### config.mk
export PLATFORM = ihp-sg13g2
export DESIGN_NAME = mode_sequencer
export DESIGN_NICKNAME = d
export VERILOG_FILES = /design/src/rtl/mode_sequencer_pkg.sv /design/src/rtl/mode_sequencer_btn_conditioner.sv /design/src/rtl/mode_sequencer.sv
export SDC_FILE = /design/constraint.sdc
export NUM_CORES = 1
export LEC_CHECK = 0
export BUFFER_PORTS_ARGS = -buffer_cell sg13g2_buf_1
export CAP_MARGIN = 40
export CORE_MARGIN = 35
export CORE_UTILIZATION = 35
export CTS_BUF_LIST = sg13g2_buf_8 sg13g2_buf_16
export CTS_CLUSTER_DIAMETER = 40
export DETAILED_ROUTE_END_ITERATION = 8
export GPL_ROUTABILITY_DRIVEN = 0
export PLACE_DENSITY = 0.55
export SYNTH_ARGS = -nofsm -noshare
export SYNTH_HDL_FRONTEND = slang
export SYNTH_SLANG_ARGS = --single-unit
### constraint.sdc
create_clock -name clk_2MHz -period 2.6 [get_ports clk_2MHz]
set_input_delay 0.39 -clock clk_2MHz [delete_from_list [all_inputs] [get_ports clk_2MHz]]
set_output_delay 0.39 -clock clk_2MHz [all_outputs]
set_load 0.05 [all_outputs]
### src/rtl/mode_sequencer_pkg.sv
// Shared mode encoding and digit-bus geometry for the front-panel controller
// and the mode blocks it drives.
package mode_sequencer_pkg;

    typedef enum logic [1:0] {
        MODE_CLOCK = 2'd0,
        MODE_ALARM = 2'd1,
        MODE_STOP  = 2'd2,
        MODE_TIMER = 2'd3
    } mode_t;

    localparam int NUM_MODES = 4;
    localparam int DIGIT_W   = 7;

    // TIMER wraps back to CLOCK through the natural 2-bit overflow.
    function automatic mode_t next_mode(input mode_t m);
        return mode_t'(m + 2'd1);
    endfunction

endpackage

### src/rtl/mode_sequencer_btn_conditioner.sv
// Push-button front end: multi-flop synchronizer, debounce counter and a
// single-cycle press pulse on the accepted 0->1 transition.
module btn_conditioner #(
    parameter int DEBOUNCE_CYC = 20000,
    parameter int SYNC_STAGES  = 2
) (
    input  logic clk_2MHz,
    input  logic reset,
    input  logic btn_raw,
    output logic press
);

    localparam int CNT_W = (DEBOUNCE_CYC > 1) ? $clog2(DEBOUNCE_CYC) : 1;
    localparam logic [CNT_W-1:0] CNT_LAST = CNT_W'(DEBOUNCE_CYC - 1);

    logic [SYNC_STAGES-1:0] sync_ff;
    logic                   level;
    logic [CNT_W-1:0]       cnt;
    logic                   sync_lvl;
    logic                   settled;

    assign sync_lvl = sync_ff[SYNC_STAGES-1];

    // The counter only runs while the synchronized input disagrees with the
    // accepted level, so any bounce back restarts the qualification window.
    assign settled = (sync_lvl != level) && (cnt == CNT_LAST);

    // Pulse is taken from the acceptance condition itself, so it lines up
    // with the edge on which the debounced level rises.
    assign press = settled && sync_lvl;

    always_ff @(posedge clk_2MHz or posedge reset) begin
        if (reset) begin
            sync_ff <= '0;
            level   <= 1'b0;
            cnt     <= '0;
        end else begin
            sync_ff <= {sync_ff[SYNC_STAGES-2:0], btn_raw};
            if (sync_lvl == level) begin
                cnt <= '0;
            end else if (settled) begin
                level <= sync_lvl;
                cnt   <= '0;
            end else begin
                cnt <= cnt + 1'b1;
            end
        end
    end

endmodule

### src/rtl/mode_sequencer.sv
// Front-panel controller: conditions MODE/SET/OP1, cycles the active mode,
// routes SET/OP1 strobes to that mode only and muxes its digits to the display.
module mode_sequencer
    import mode_sequencer_pkg::*;
#(
    parameter int DEBOUNCE_CYC = 20000,
    parameter int SYNC_STAGES  = 2
) (
    input  logic                           clk_2MHz,
    input  logic                           reset,
    input  logic                           btn_mode,
    input  logic                           btn_set,
    input  logic                           btn_op1,
    input  logic [NUM_MODES*DIGIT_W-1:0]   mm_in,
    input  logic [NUM_MODES*DIGIT_W-1:0]   ss_in,
    input  logic [NUM_MODES*DIGIT_W-1:0]   ms_in,
    output logic [1:0]                     mode,
    output logic [NUM_MODES-1:0]           assert_vec,
    output logic                           in_set,
    output logic                           in_op1,
    output logic [DIGIT_W-1:0]             outMM,
    output logic [DIGIT_W-1:0]             outSS,
    output logic [DIGIT_W-1:0]             outMS
);

    logic  mode_press;
    logic  set_press;
    logic  op1_press;
    mode_t state;

    btn_conditioner #(.DEBOUNCE_CYC(DEBOUNCE_CYC), .SYNC_STAGES(SYNC_STAGES)) u_cond_mode (
        .clk_2MHz (clk_2MHz),
        .reset    (reset),
        .btn_raw  (btn_mode),
        .press    (mode_press)
    );

    btn_conditioner #(.DEBOUNCE_CYC(DEBOUNCE_CYC), .SYNC_STAGES(SYNC_STAGES)) u_cond_set (
        .clk_2MHz (clk_2MHz),
        .reset    (reset),
        .btn_raw  (btn_set),
        .press    (set_press)
    );

    btn_conditioner #(.DEBOUNCE_CYC(DEBOUNCE_CYC), .SYNC_STAGES(SYNC_STAGES)) u_cond_op1 (
        .clk_2MHz (clk_2MHz),
        .reset    (reset),
        .btn_raw  (btn_op1),
        .press    (op1_press)
    );

    assign mode = state;

    // A MODE press swallows any SET/OP1 arriving with it, so a strobe is
    // never delivered to a block that is just being left.
    always_ff @(posedge clk_2MHz or posedge reset) begin
        if (reset) begin
            state      <= MODE_CLOCK;
            assert_vec <= '0;
            in_set     <= 1'b0;
            in_op1     <= 1'b0;
            outMM      <= '0;
            outSS      <= '0;
            outMS      <= '0;
        end else begin
            outMM      <= mm_in[DIGIT_W*int'(state) +: DIGIT_W];
            outSS      <= ss_in[DIGIT_W*int'(state) +: DIGIT_W];
            outMS      <= ms_in[DIGIT_W*int'(state) +: DIGIT_W];
            assert_vec <= '0;
            in_set     <= 1'b0;
            in_op1     <= 1'b0;
            if (mode_press) begin
                state <= next_mode(state);
            end else if (set_press || op1_press) begin
                assert_vec[state] <= 1'b1;
                in_set            <= set_press;
                in_op1            <= op1_press;
            end
        end
    end

endmodule
* Word level (Yosys, flattened, before mapping) *
Cells that the tools add are included.

word-level totals
  flip-flop bits (word level) = 83
  latch bits = 0
  RAM bits = 0
  bits in read-only memories = 0
  input port bits = 89
  output and inout bits = 29
  logic and storage cells = 63
  memories = 0

operators by class
  $add $sub $neg = 4
  multiply operators = 1
  divide/modulo/power cells = 0
  $lt $le $gt $ge = 2
  equality and inequality tests = 9
  shift operators = 3
  muxes and demuxes = 14
  bitwise operators = 3
  reduce and logical (&&, ||, !) cells = 11

operators with widths
  operator               count
  $mux 15                6
  $shiftx 28x32->7       2
  $add 15x1->15 const B  3
  $eq 15x15->1 const B   3
  $shiftx 28x6->7        1
  $mux 4                 2
  $logic_and 1x1->1      7
  $reduce_and 2->1       3
  $mul 3x2->5 const A    1
  $mux 1                 5
  $eq 1x1->1             3
  $lt 2x3->1 const B     1
  $ne 1x1->1             3
  $not 1->1              3
  $add 2x1->2 const B    1
  $demux 1 s2            1
  $ge 2x1->1 const B     1
  $logic_or 1x1->1       1

* Logic depth before layout (Yosys ltp) *
Gate-level depths: netlist of run 1.

  word-level depth = 6
  mapped depth = 5

* Modules after synthesis *
A second synthesis of run 1 with hierarchy kept.

second synthesis, totals
  cell total of the unflattened synthesis = 321
  area total of the unflattened synthesis = 7,228.6 um^2

modules (own cells, without submodules)
  module           instances  cells each  area an instance (um^2)  sequential area each (um^2)
  btn_conditioner  3          84          1,562.2                  881.8
  mode_sequencer   1          69          2,542.0                  1,420.7

* Least setup slack after synthesis of run 1 *
OpenSTA, ideal clock, no wires.

  kind = register -> register
  from = register state[1], in the netlist mode[1]
  to = register outMM[5]
  arrival = 998 ps
  required time = 2,477 ps
  path slack = 1,478 ps
  stages on the path, launching flop included = 4
  buffers on the path = 2
  period minus slack after synthesis = 1,122 ps
  cells stage by stage = dfrbpq_1 buf_2 buf_2 mux4_1

between the ends
  cells in the longest elaborated chain, start to end = 2

ends and longest elaborated chain
  item                      RTL line              text
  start: declaration        mode_sequencer.sv:29  mode_t state;
  start signal: assignment  mode_sequencer.sv:73  state <= next_mode(state);
  $mul 3x2->5               mode_sequencer.sv:66  outMM <= mm_in[DIGIT_W*int'(state) +: DIGIT_W];
  $shiftx 28x32->7          mode_sequencer.sv:66
  end signal: assignment    mode_sequencer.sv:66
  end: declaration          mode_sequencer.sv:21  output logic [DIGIT_W-1:0] outMM,

Every way passes these cells.
A chain may end at the register's enable or synchronous reset.

* Worst setup path in the final report of run 1 *
  from = register state[1], in the netlist mode[1]
  to = output port mode[1]

RTL lines
  item              RTL line              text
  end: declaration  mode_sequencer.sv:17  output logic [1:0] mode,

No word-level cell between the ends.

==> impl_metrics.tcl, run 1 <==
set metrics [dict create \
    worstSetupStartpointType "flip-flop" \
    finalSetupViolCount 0 \
    place.detailed.hpwl_um 12400 \
    syn-num-nets 412 \
    final_nets 559 \
    fin_tns_setup_ps 0 \
    synth.distinct_cells 26 \
    rsz0062_at_grt "false" \
    period_share_pct 59.26 \
    postCtsSetupBuffers 0 \
    grt_overflow 0 \
    finClkSkew_ps 3.982 \
    core_um2 19270 \
    first_pass_iters 4 \
    clk_pin_slew_ps 30 \
    routed_via_density 5.778 \
    synth-warning-count 1 \
    fp.dieW_um 212.0 \
    wl_um 14770 \
    fp.dieH_um 212.0 \
    cp-end-kind "primary output" \
    pin_count 118 \
    final_antenna_net_count 0 \
    row_count 36 \
    hold_class "primary input to flip-flop" \
    mappedNetlistArea_um2 7058 \
    critPathSlowestCell "buf_1" \
    peakVddDrop_v 0.01062 \
    worst_pin_slew_ps 458.4 \
    status "finished, violations left" \
    grt_use_total_pct 4.418 \
    drcViolationCount 0 \
    first_global_vias 3091 \
    netlist_top_cells_count "dfrbpq_1, nor2_1, xnor2_1, mux4_1, xor2_1" \
    die_area_um2 44950 \
    clock_sinks 83 \
    worst-path-buf-inv 3 \
    hold_violations 0 \
    synthCells 323 \
    start_util_pct 36.63 \
    cts-resized-gates 0 \
    fmax_ghz 0.6490 \
    maxSlewHeadroom_pct 81.72 \
    area_growth_pct 24.42 \
    antenna_found_initial 0 \
    grt_pass1_wl_um 21840 \
    worst-path-max-fanout 7 \
    cts_tree "done" \
    ys_seq_area_share_pct 57.61 \
    critPathMaxStageDelay_ps 260 \
    cts_root_buf "buf_8" \
    nWellTaps 0 \
    yosys-top-cells-area "dfrbpq_1, mux4_1, nor2_1" \
    vias 2779 \
    cts_buffers 17 \
    port_buffers 117 \
    required_ps 2210 \
    arrival_ps 1150 \
    cap_viol_max_count 0 \
    violations "max-fanout violations" \
    fin_crit_ps 1541 \
    drt_iter0_drc 110 \
    synth.most_common_cell "dfrbpq_1" \
    power_per_cell_area_nw_per_um2 367.4 \
    cts_hold_buf 0 \
    worstSetupPathType "flip-flop to primary output" \
    yosysTopAreaCellShare_pct 57.61 \
    htree_num_levels 4 \
    clk_latency_ps 290 \
    post_drt_wl_per_cell_um 30.71 \
    crit_top_cell "buf_1" \
    drive_above_1_share_pct 3.534 \
    diodes 0 \
    drv_slew 0 \
    ys.flop_type "dfrbpq_1" \
    syn_area_per_cell_um2 21.85 \
    grt_max_degree 17 \
    synth_top_area_cell "dfrbpq_1" \
    p_leak_nw 709.5 \
    drv_fanout 1 \
    clk_path_buf_depth 2 \
    path_cells "buf_1 > buf_1 > buf_1" \
    hold-worst-slack_ps 178.8 \
    critPathTopFamily "buffers and inverters" \
    ys_ff_latch 83 \
]
==> area by class of cell <==
type | instances | area, µm²
clock buffer | 17 | 749.3
clock inverter | 13 | 70.76
fill | 1093 | 10490
inverter | 14 | 76.20
multi-input combinational | 213 | 2796
sequential | 83 | 4066
timing repair buffer | 141 | 1023
==> per-stage QoR <==
stage               util [%]  setup WS [ps]  instance area, µm²  total power [mW]  cells
finish                 45.57           1059                8782             3.226    481
CTS                    45.57           1031                8782             3.252    481
global placement       41.32           1239                7962             1.896    451
floorplan                  -          564.1                7058             1.844    323
global route           45.57          956.4                8782             3.317    481
detailed placement     41.32           1202                7962             1.898    451
==> placed cells by master, fill, tap and decap left out, drive strengths merged <==
master,synthesis,layout
xnor2,26,26
a21oi,4,4
nor2,53,53
and4,4,4
nor3,11,11
nand3b,1,1
xor2,17,17
nand3,14,14
nand2,15,15
nand4,15,15
or2,2,2
nor4,4,4
a221oi,4,4
nor2b,2,2
o21ai,7,7
or4,3,3
buf,13,158
inv,14,27
mux4,21,21
or3,4,4
nand2b,2,2
and3,1,1
mux2,3,3
dfrbpq,83,83
==> report_power, final <==
| part | switching (mW) | internal (mW) |
|---|---|---|
| logic | 0.0744 | 0.0480 |
| clock network | 0.410 | 0.934 |
| registers | 0.0123 | 1.75 |
==> flip-flops by register name, summed over array words and instances, names as in the netlist <==
register / count
mode: 2
u_cond_op1.level: 1
outMM: 7
in_set: 1
in_op1: 1
u_cond_op1.cnt: 15
outSS: 7
u_cond_mode.level: 1
u_cond_mode.cnt: 15
assert_vec: 4
u_cond_set.sync_ff: 2
u_cond_mode.sync_ff: 2
u_cond_set.level: 1
u_cond_set.cnt: 15
outMS: 7
u_cond_op1.sync_ff: 2
==> path summary, 6_finish.rpt <==
kind	startpoint	end	slack (ps)	depth (start not counted)
setup / recovery	mode[1]	mode[1]	1060	3
hold / removal	btn_op1	u_cond_op1.sync_ff[0]	180	1
setup reg to reg	u_cond_mode.cnt[0]	u_cond_mode.level	1190	3
hold reg to reg	u_cond_op1.sync_ff[0]	u_cond_op1.sync_ff[1]	190	0
max in group asynchronous	reset	outSS[2]	1570	5
min in group asynchronous	reset	u_cond_op1.cnt[13]	370	2
==> routing by layer <==
metal / vias up / part of all wire, % / wire length [µm] / track usage [%]
Metal1: 1532 / - / - / -
Metal2: 1243 / 49 / 7264 / 9.765
Metal4: 0 / 0.12 / 17 / 0
Metal5: - / 0 / 0 / 0
Metal3: 4 / 51 / 7488 / 8.049
==> kinds of logic after synthesis <==
logic type      Yosys count  synth area share [%]
xor+xnor                 43                 8.843
flops                    83                 57.61
simple gates            131                 16.43
buf+inv                  27                 2.776
compound gates           15                 2.237
mux                      24                 12.11
(Power assumes the default switching activity.)
==> run 2, diff against run 1 <==
--- a/config.mk
+++ b/config.mk
@@ -5,6 +5,7 @@
 export SDC_FILE = /design/constraint.sdc
 export NUM_CORES = 1
 export LEC_CHECK = 0
+export ABC_AREA = 1
 export BUFFER_PORTS_ARGS = -buffer_cell sg13g2_buf_1
 export CAP_MARGIN = 40
 export CORE_MARGIN = 35
@@ -13,7 +14,7 @@
 export CTS_CLUSTER_DIAMETER = 40
 export DETAILED_ROUTE_END_ITERATION = 8
 export GPL_ROUTABILITY_DRIVEN = 0
-export PLACE_DENSITY = 0.55
+export PLACE_DENSITY = 0.58
 export SYNTH_ARGS = -nofsm -noshare
 export SYNTH_HDL_FRONTEND = slang
 export SYNTH_SLANG_ARGS = --single-unit
==> constraint.sdc (replaced) <==
create_clock -name clk_2MHz -period 1.3 [get_ports clk_2MHz]
set_input_delay 0.195 -clock clk_2MHz [delete_from_list [all_inputs] [get_ports clk_2MHz]]
set_output_delay 0.195 -clock clk_2MHz [all_outputs]
set_load 0.05 [all_outputs]
==> run 2 against run 1 <==
Compared with the run above:
- the run still ends with max-fanout violations unresolved
- sequential share of layout area hardly changed
- hold slack got worse by 83 ps
- synthesized cell count increased by 17%
- count of clock-buffer cells in the layout is the same
- global-route usage up 0.45 points
- final cell count is 21% higher
- first-iteration DRC count grew 49%
- die area down 4.5%
- critical path type is now flip-flop to flip-flop
- critical endpoint is now u_cond_op1.cnt[14]
==> impl_metrics.tcl, run 2 <==
set metrics [dict create \
    status "finished, violations left" \
    violations "max-fanout violations" \
    finClkSkew_ps 3.649 \
    first_pass_iters 4 \
    place_ws_ps 2.194 \
    rr_startpoint "u_cond_op1.cnt[0]" \
    fp.dieW_um 207.2 \
    metal2Wirelength_um 8109 \
    cp-end-kind "flip-flop" \
    cap_viol_max_count 0 \
    layout_commonest_cell "buf_1" \
    p_leak_nw 632.7 \
    fin_crit_ps 1285 \
    yosysTopAreaCellShare_pct 61.75 \
    reg_top3 "u_cond_mode.cnt: 15 flops, u_cond_op1.cnt: 15 flops, u_cond_set.cnt: 15 flops" \
    die_area_um2 42920 \
    clk_pin_slew_ps 30 \
    vias 3239 \
    fp.dieH_um 207.2 \
    peakVddDrop_v 0.01035 \
    syn_area_per_cell_um2 17.38 \
    fmax_ghz 0.7784 \
    pin_count 118 \
    cts_root_buf "buf_8" \
    ys_seq_area_share_pct 61.75 \
    crit_end "u_cond_op1.cnt[14]" \
    dp.cells 534 \
    post_drt_wl_per_cell_um 26.80 \
    finalPower_mw 6.463 \
    clk_path_buf_depth 2 \
    fin_cells 583 \
    final_cell_mix "buf_1, dfrbpq_1, inv_1" \
    r2r_cells 9 \
    rrSetupSlack_ps 20 \
    synth-warning-count 1 \
    row_count 35 \
    hold_class "primary input to flip-flop" \
    grt_max_degree 17 \
    htree_num_levels 4 \
    worstSetupStartpointType "flip-flop" \
    wl_metal4_um 218 \
    power_per_cell_area_nw_per_um2 733.5 \
    r2r-end "u_cond_op1.cnt[14]" \
    grt_overflow 0 \
    antenna_found_initial 0 \
    post-route-util_pct 48.68 \
    cts_buffers 17 \
    drt_iter0_drc 164 \
    synth.distinct_cells 23 \
    yosys-top-cells-area "dfrbpq_1, a22oi_1, nor2_1" \
    worst_pin_slew_ps 261.7 \
    nWellTaps 0 \
    worstSetupPathType "flip-flop to flip-flop" \
    drv_slew 0 \
    clk_latency_ps 290 \
    synth.most_common_cell "dfrbpq_1" \
    start_util_pct 36.39 \
    critPathLaunch "u_cond_op1.cnt[0]" \
    hold-worst-slack_ps 95.81 \
    grt_use_total_pct 4.864 \
    worst-path-max-fanout 4 \
    first_global_vias 3306 \
    cts_tree "done" \
    hold_violations 0 \
    ys_ff_latch 83 \
    routed_via_density 5.556 \
    wl_um 15620 \
    final.setup.worst_slack_ps 15.35 \
    clock_sinks 83 \
    routed.top_layer "Metal5" \
    rsz0062_at_grt "true" \
    core_um2 18100 \
    required_ps 1470 \
    netlist_top_cells_count "dfrbpq_1, nor2_1, inv_1, nand2_1, a22oi_1" \
    syn-num-nets 468 \
    drcViolationCount 0 \
    final_antenna_net_count 0 \
    arrival_ps 1460 \
    metal3_length_um 7272 \
    mappedNetlistArea_um2 6586 \
    finalSetupViolCount 0 \
    ys.flop_type "dfrbpq_1" \
    grt_pass1_wl_um 22900 \
    synth_top_area_cell "dfrbpq_1" \
    port_buffers 117 \
    diodes 0 \
    place.detailed.hpwl_um 12740 \
    drv_fanout 1 \
    synthCells 379 \
    maxSlewHeadroom_pct 89.56 \
    drive_above_1_share_pct 11.32 \
    final_nets 661 \
    period_share_pct 98.82 \
    area_growth_pct 33.77 \
]
-- run 2: worst min path at each step --
stage	startpoint	to	cells after the start	slack, ps
floorplan	u_cond_mode.sync_ff[0]	u_cond_mode.sync_ff[1]	0	180
global placement	u_cond_op1.sync_ff[0]	u_cond_op1.sync_ff[1]	0	190
detailed placement	u_cond_op1.sync_ff[0]	u_cond_op1.sync_ff[1]	0	190
CTS	mm_in[9]	outMM[2]	3	80
global route	mm_in[8]	outMM[1]	3	90
finish	ms_in[26]	outMS[5]	3	100
-- run 2: worst max-delay path, cell delays in order (launching register included) --
cell	delay [ps]
dfrbpq_2	190
nand3_1	140
nor3_2	140
nand2_2	90
nor3_2	90
nand3_1	120
nor3_2	180
nand2_2	90
nand2_2	30
nor2b_2	90
-- run 2: cells by family (layout without fill, tap and decap cells) --
| family | after synthesis | after routing | synth area share (%) |
|---|---|---|---|
| compound gates | 51 | 51 | 8.325 |
| buf+inv | 55 | 259 | 4.767 |
| flops | 83 | 83 | 61.75 |
| simple gates | 186 | 186 | 24.28 |
| xor+xnor | 4 | 4 | 0.8818 |
-- run 2: repair_timing --
item                       CTS  global route
hold endpoints to repair     3             0
gates cloned                 0             0
hold buffers                 3             0
setup buffers                5            11
resized for setup            3            24
setup endpoints to repair    2            22
pin swaps                    8            16
-- run 2: report_power, final --
part / switching [mW] / total [mW] / internal, mW
Combinational: 0.161 / 0.255 / 0.0940
Sequential: 0.0152 / 3.51 / 3.49
Clock: 0.830 / 2.70 / 1.87
-- run 2: cell type report --
class                   instances  area, µm²
clock buffers                  17      749.3
clock inverters                13      70.76
fillers                      1053       9288
inverters                      47      259.5
multi-input cells             241       2283
flip-flops and latches         83       4077
repair buffers                182       1372
-- run 2: metal layers --
layer,GRT usage [%],vias to the layer above
Metal3,8.384,54
Metal5,0,-
Metal1,-,1741
Metal2,11.36,1442
Metal4,0,2
-- run 2: metrics by stage --
step	instance area (µm²)	TNS [ps]
5_1_grt	8811	-488.3
2_1_floorplan	6588	0
3_3_place_gp	7731	0
3_5_place_dp	7731	0
4_1_cts	8649	-0.2379
6_report	8811	0
==> run 3, diff against run 2 <==
--- a/config.mk
+++ b/config.mk
@@ -10,7 +10,6 @@
 export CAP_MARGIN = 40
 export CORE_MARGIN = 35
 export CORE_UTILIZATION = 35
-export CTS_BUF_LIST = sg13g2_buf_8 sg13g2_buf_16
 export CTS_CLUSTER_DIAMETER = 40
 export DETAILED_ROUTE_END_ITERATION = 8
 export GPL_ROUTABILITY_DRIVEN = 0
@@ -18,3 +17,4 @@
 export SYNTH_ARGS = -nofsm -noshare
 export SYNTH_HDL_FRONTEND = slang
 export SYNTH_SLANG_ARGS = --single-unit
+export TNS_END_PERCENT = 50
==> run 3 against run 2 <==
Compared with the run above:
- the flow finishes with violations (max-fanout violations, negative setup slack)
- final cell count shrank 0.34%
- count of clock-buffer cells in the layout is the same
- global-route usage is essentially flat
- flip-flop and latch count is the same
- via count shrank 0.46%
- combinational power is essentially flat
- largest cell class unchanged
==> impl_metrics.tcl, run 3 (synthesis gave the netlist of run 2 again) <==
set metrics [dict create \
    fmax_ghz 0.7647 \
    nWellTaps 0 \
    hold_class "primary input to flip-flop" \
    violations "max-fanout violations, negative setup slack" \
    row_count 35 \
    metal3_length_um 7272 \
    finClkSkew_ps 2.760 \
    finalSetupViolCount 2 \
    fp.dieH_um 207.2 \
    grt_max_degree 17 \
    vias 3224 \
    metal2Wirelength_um 8061 \
    p_leak_nw 642.9 \
    first_pass_iters 4 \
    hold-worst-slack_ps 52.12 \
    maxSlewHeadroom_pct 89.32 \
    peakVddDrop_v 0.007836 \
    worst-path-buf-inv 0 \
    critPathTopFamily "simple AND/OR/NAND/NOR gates" \
    worst_pin_slew_ps 267.8 \
    drv_fanout 1 \
    grt_overflow 0 \
    drv_slew 0 \
    place.detailed.hpwl_um 12740 \
    start_util_pct 36.39 \
    drcViolationCount 0 \
    routed_via_density 5.549 \
    antenna_found_initial 0 \
    drt_iter0_drc 136 \
    finalPower_mw 5.387 \
    cts_buffers 17 \
    wl_metal4_um 220 \
    final_antenna_net_count 0 \
    clock_sinks 83 \
    cts_root_buf "buf_4" \
    wl_um 15550 \
    fin_crit_ps 1308 \
    critPathMaxStageDelay_ps 190 \
    area_growth_pct 28.04 \
    die_area_um2 42920 \
    htree_num_levels 4 \
    status "finished, violations left" \
    hold_violations 0 \
    worst-path-max-fanout 3 \
    reg_top3 "u_cond_mode.cnt: 15 flops, u_cond_op1.cnt: 15 flops, u_cond_set.cnt: 15 flops" \
    grt_use_total_pct 4.837 \
    layout_commonest_cell "buf_1" \
    final.setup.worst_slack_ps -7.676 \
    cp-end-kind "flip-flop" \
    first_global_vias 3278 \
    crit_top_cell "nand2_2" \
    core_um2 18100 \
    rsz0062_at_grt "true" \
    period_share_pct 100.6 \
    worstSetupStartpointType "flip-flop" \
    pin_count 118 \
    final_cell_mix "buf_1, dfrbpq_1, inv_1" \
    post-route-util_pct 46.60 \
    cap_viol_max_count 0 \
    clk_latency_ps 330 \
    port_buffers 117 \
    path_cells "nand2_2 > nor3_2 > nand3_1 > nor3_2 > nand3_1 > nor3_2 > nand2_2 > nand2_2 > nand2_2 > nor2_2" \
    stdcell_area_um2 8433 \
    worstSetupPathType "flip-flop to flip-flop" \
    critPathSlowestCell "dfrbpq_1" \
    arrival_ps 1530 \
    placed_cell_area_um2 7731 \
    grt_pass1_wl_um 22700 \
    drive_above_1_share_pct 10.84 \
    clk_pin_slew_ps 40 \
    cts_tree "done" \
    post_drt_wl_per_cell_um 26.77 \
    final_nets 659 \
    clk_path_buf_depth 2 \
    power_per_cell_area_nw_per_um2 638.8 \
    fp.dieW_um 207.2 \
    diodes 0 \
    required_ps 1520 \
]
run 3: cell count changes in the layout (fill, tap and decap cells not counted), moves of 2 or more:
cell	delta
dfrbpq_1	+2
buf_8	+15
buf_2	-2
buf_16	-16
dfrbpq_2	-2
run 3: where the power goes:
part,total (mW),internal (mW),switching (mW)
Combinational,0.253,0.0927,0.161
Clock,1.63,0.958,0.675
Sequential,3.50,3.49,0.0147
Total,5.39,4.54,0.850
run 3: stage by stage:
step                      TNS, ps  cells  worst slack [ps]
after floorplan                 0    379             67.67
after global placement          0    534             29.50
after detailed placement        0    534             2.194
after CTS                  -15.50    568            -15.50
after global routing       -716.9    581            -117.5
final                      -11.68    581            -7.676
run 3: final cells by class:
type / count / area [µm²]
Clock buffer: 17 / 391.9
Clock inverter: 13 / 70.76
Fill cell: 1088 / 9665
Inverter: 47 / 257.6
Multi-Input combinational cell: 241 / 2286
Sequential cell: 83 / 4073
Timing Repair Buffer: 180 / 1354
run 3: worst register-to-register path: cells and delay by family, from the launching register on:
kind | cells | stage delay, ps
AND/OR/NAND/NOR | 10 | 1000
flip-flops | 1 | 190
run 3: worst paths after layout:
kind	from	end	slack, ps	cells after the start
max in group asynchronous	reset	outSS[5]	810	4
max	u_cond_mode.cnt[1]	u_cond_mode.cnt[14]	-8	10
min in group asynchronous	reset	u_cond_mode.cnt[14]	120	2
min reg2reg	u_cond_set.sync_ff[0]	u_cond_set.sync_ff[1]	200	0
min	mm_in[9]	outMM[2]	50	3
max reg2reg	u_cond_mode.cnt[1]	u_cond_mode.cnt[14]	-8	10
run 3: what timing repair did:
| action | in CTS | in global routing |
|---|---|---|
| gates resized for setup | 1 | 23 |
| hold buffers | 3 | 0 |
| endpoints found under the hold margin | 3 | 0 |
| setup endpoints to repair | 2 | 22 |
| pin swaps | 1 | 14 |
| setup buffers | 1 | 13 |
run 3: per-layer routing:
metal	share of wire (%)	GRT usage [%]	vias to the layer above
Metal1	-	-	1743
Metal3	47	8.312	55
Metal2	52	11.33	1426
Metal5	0	0	-
Metal4	1.4	0	0
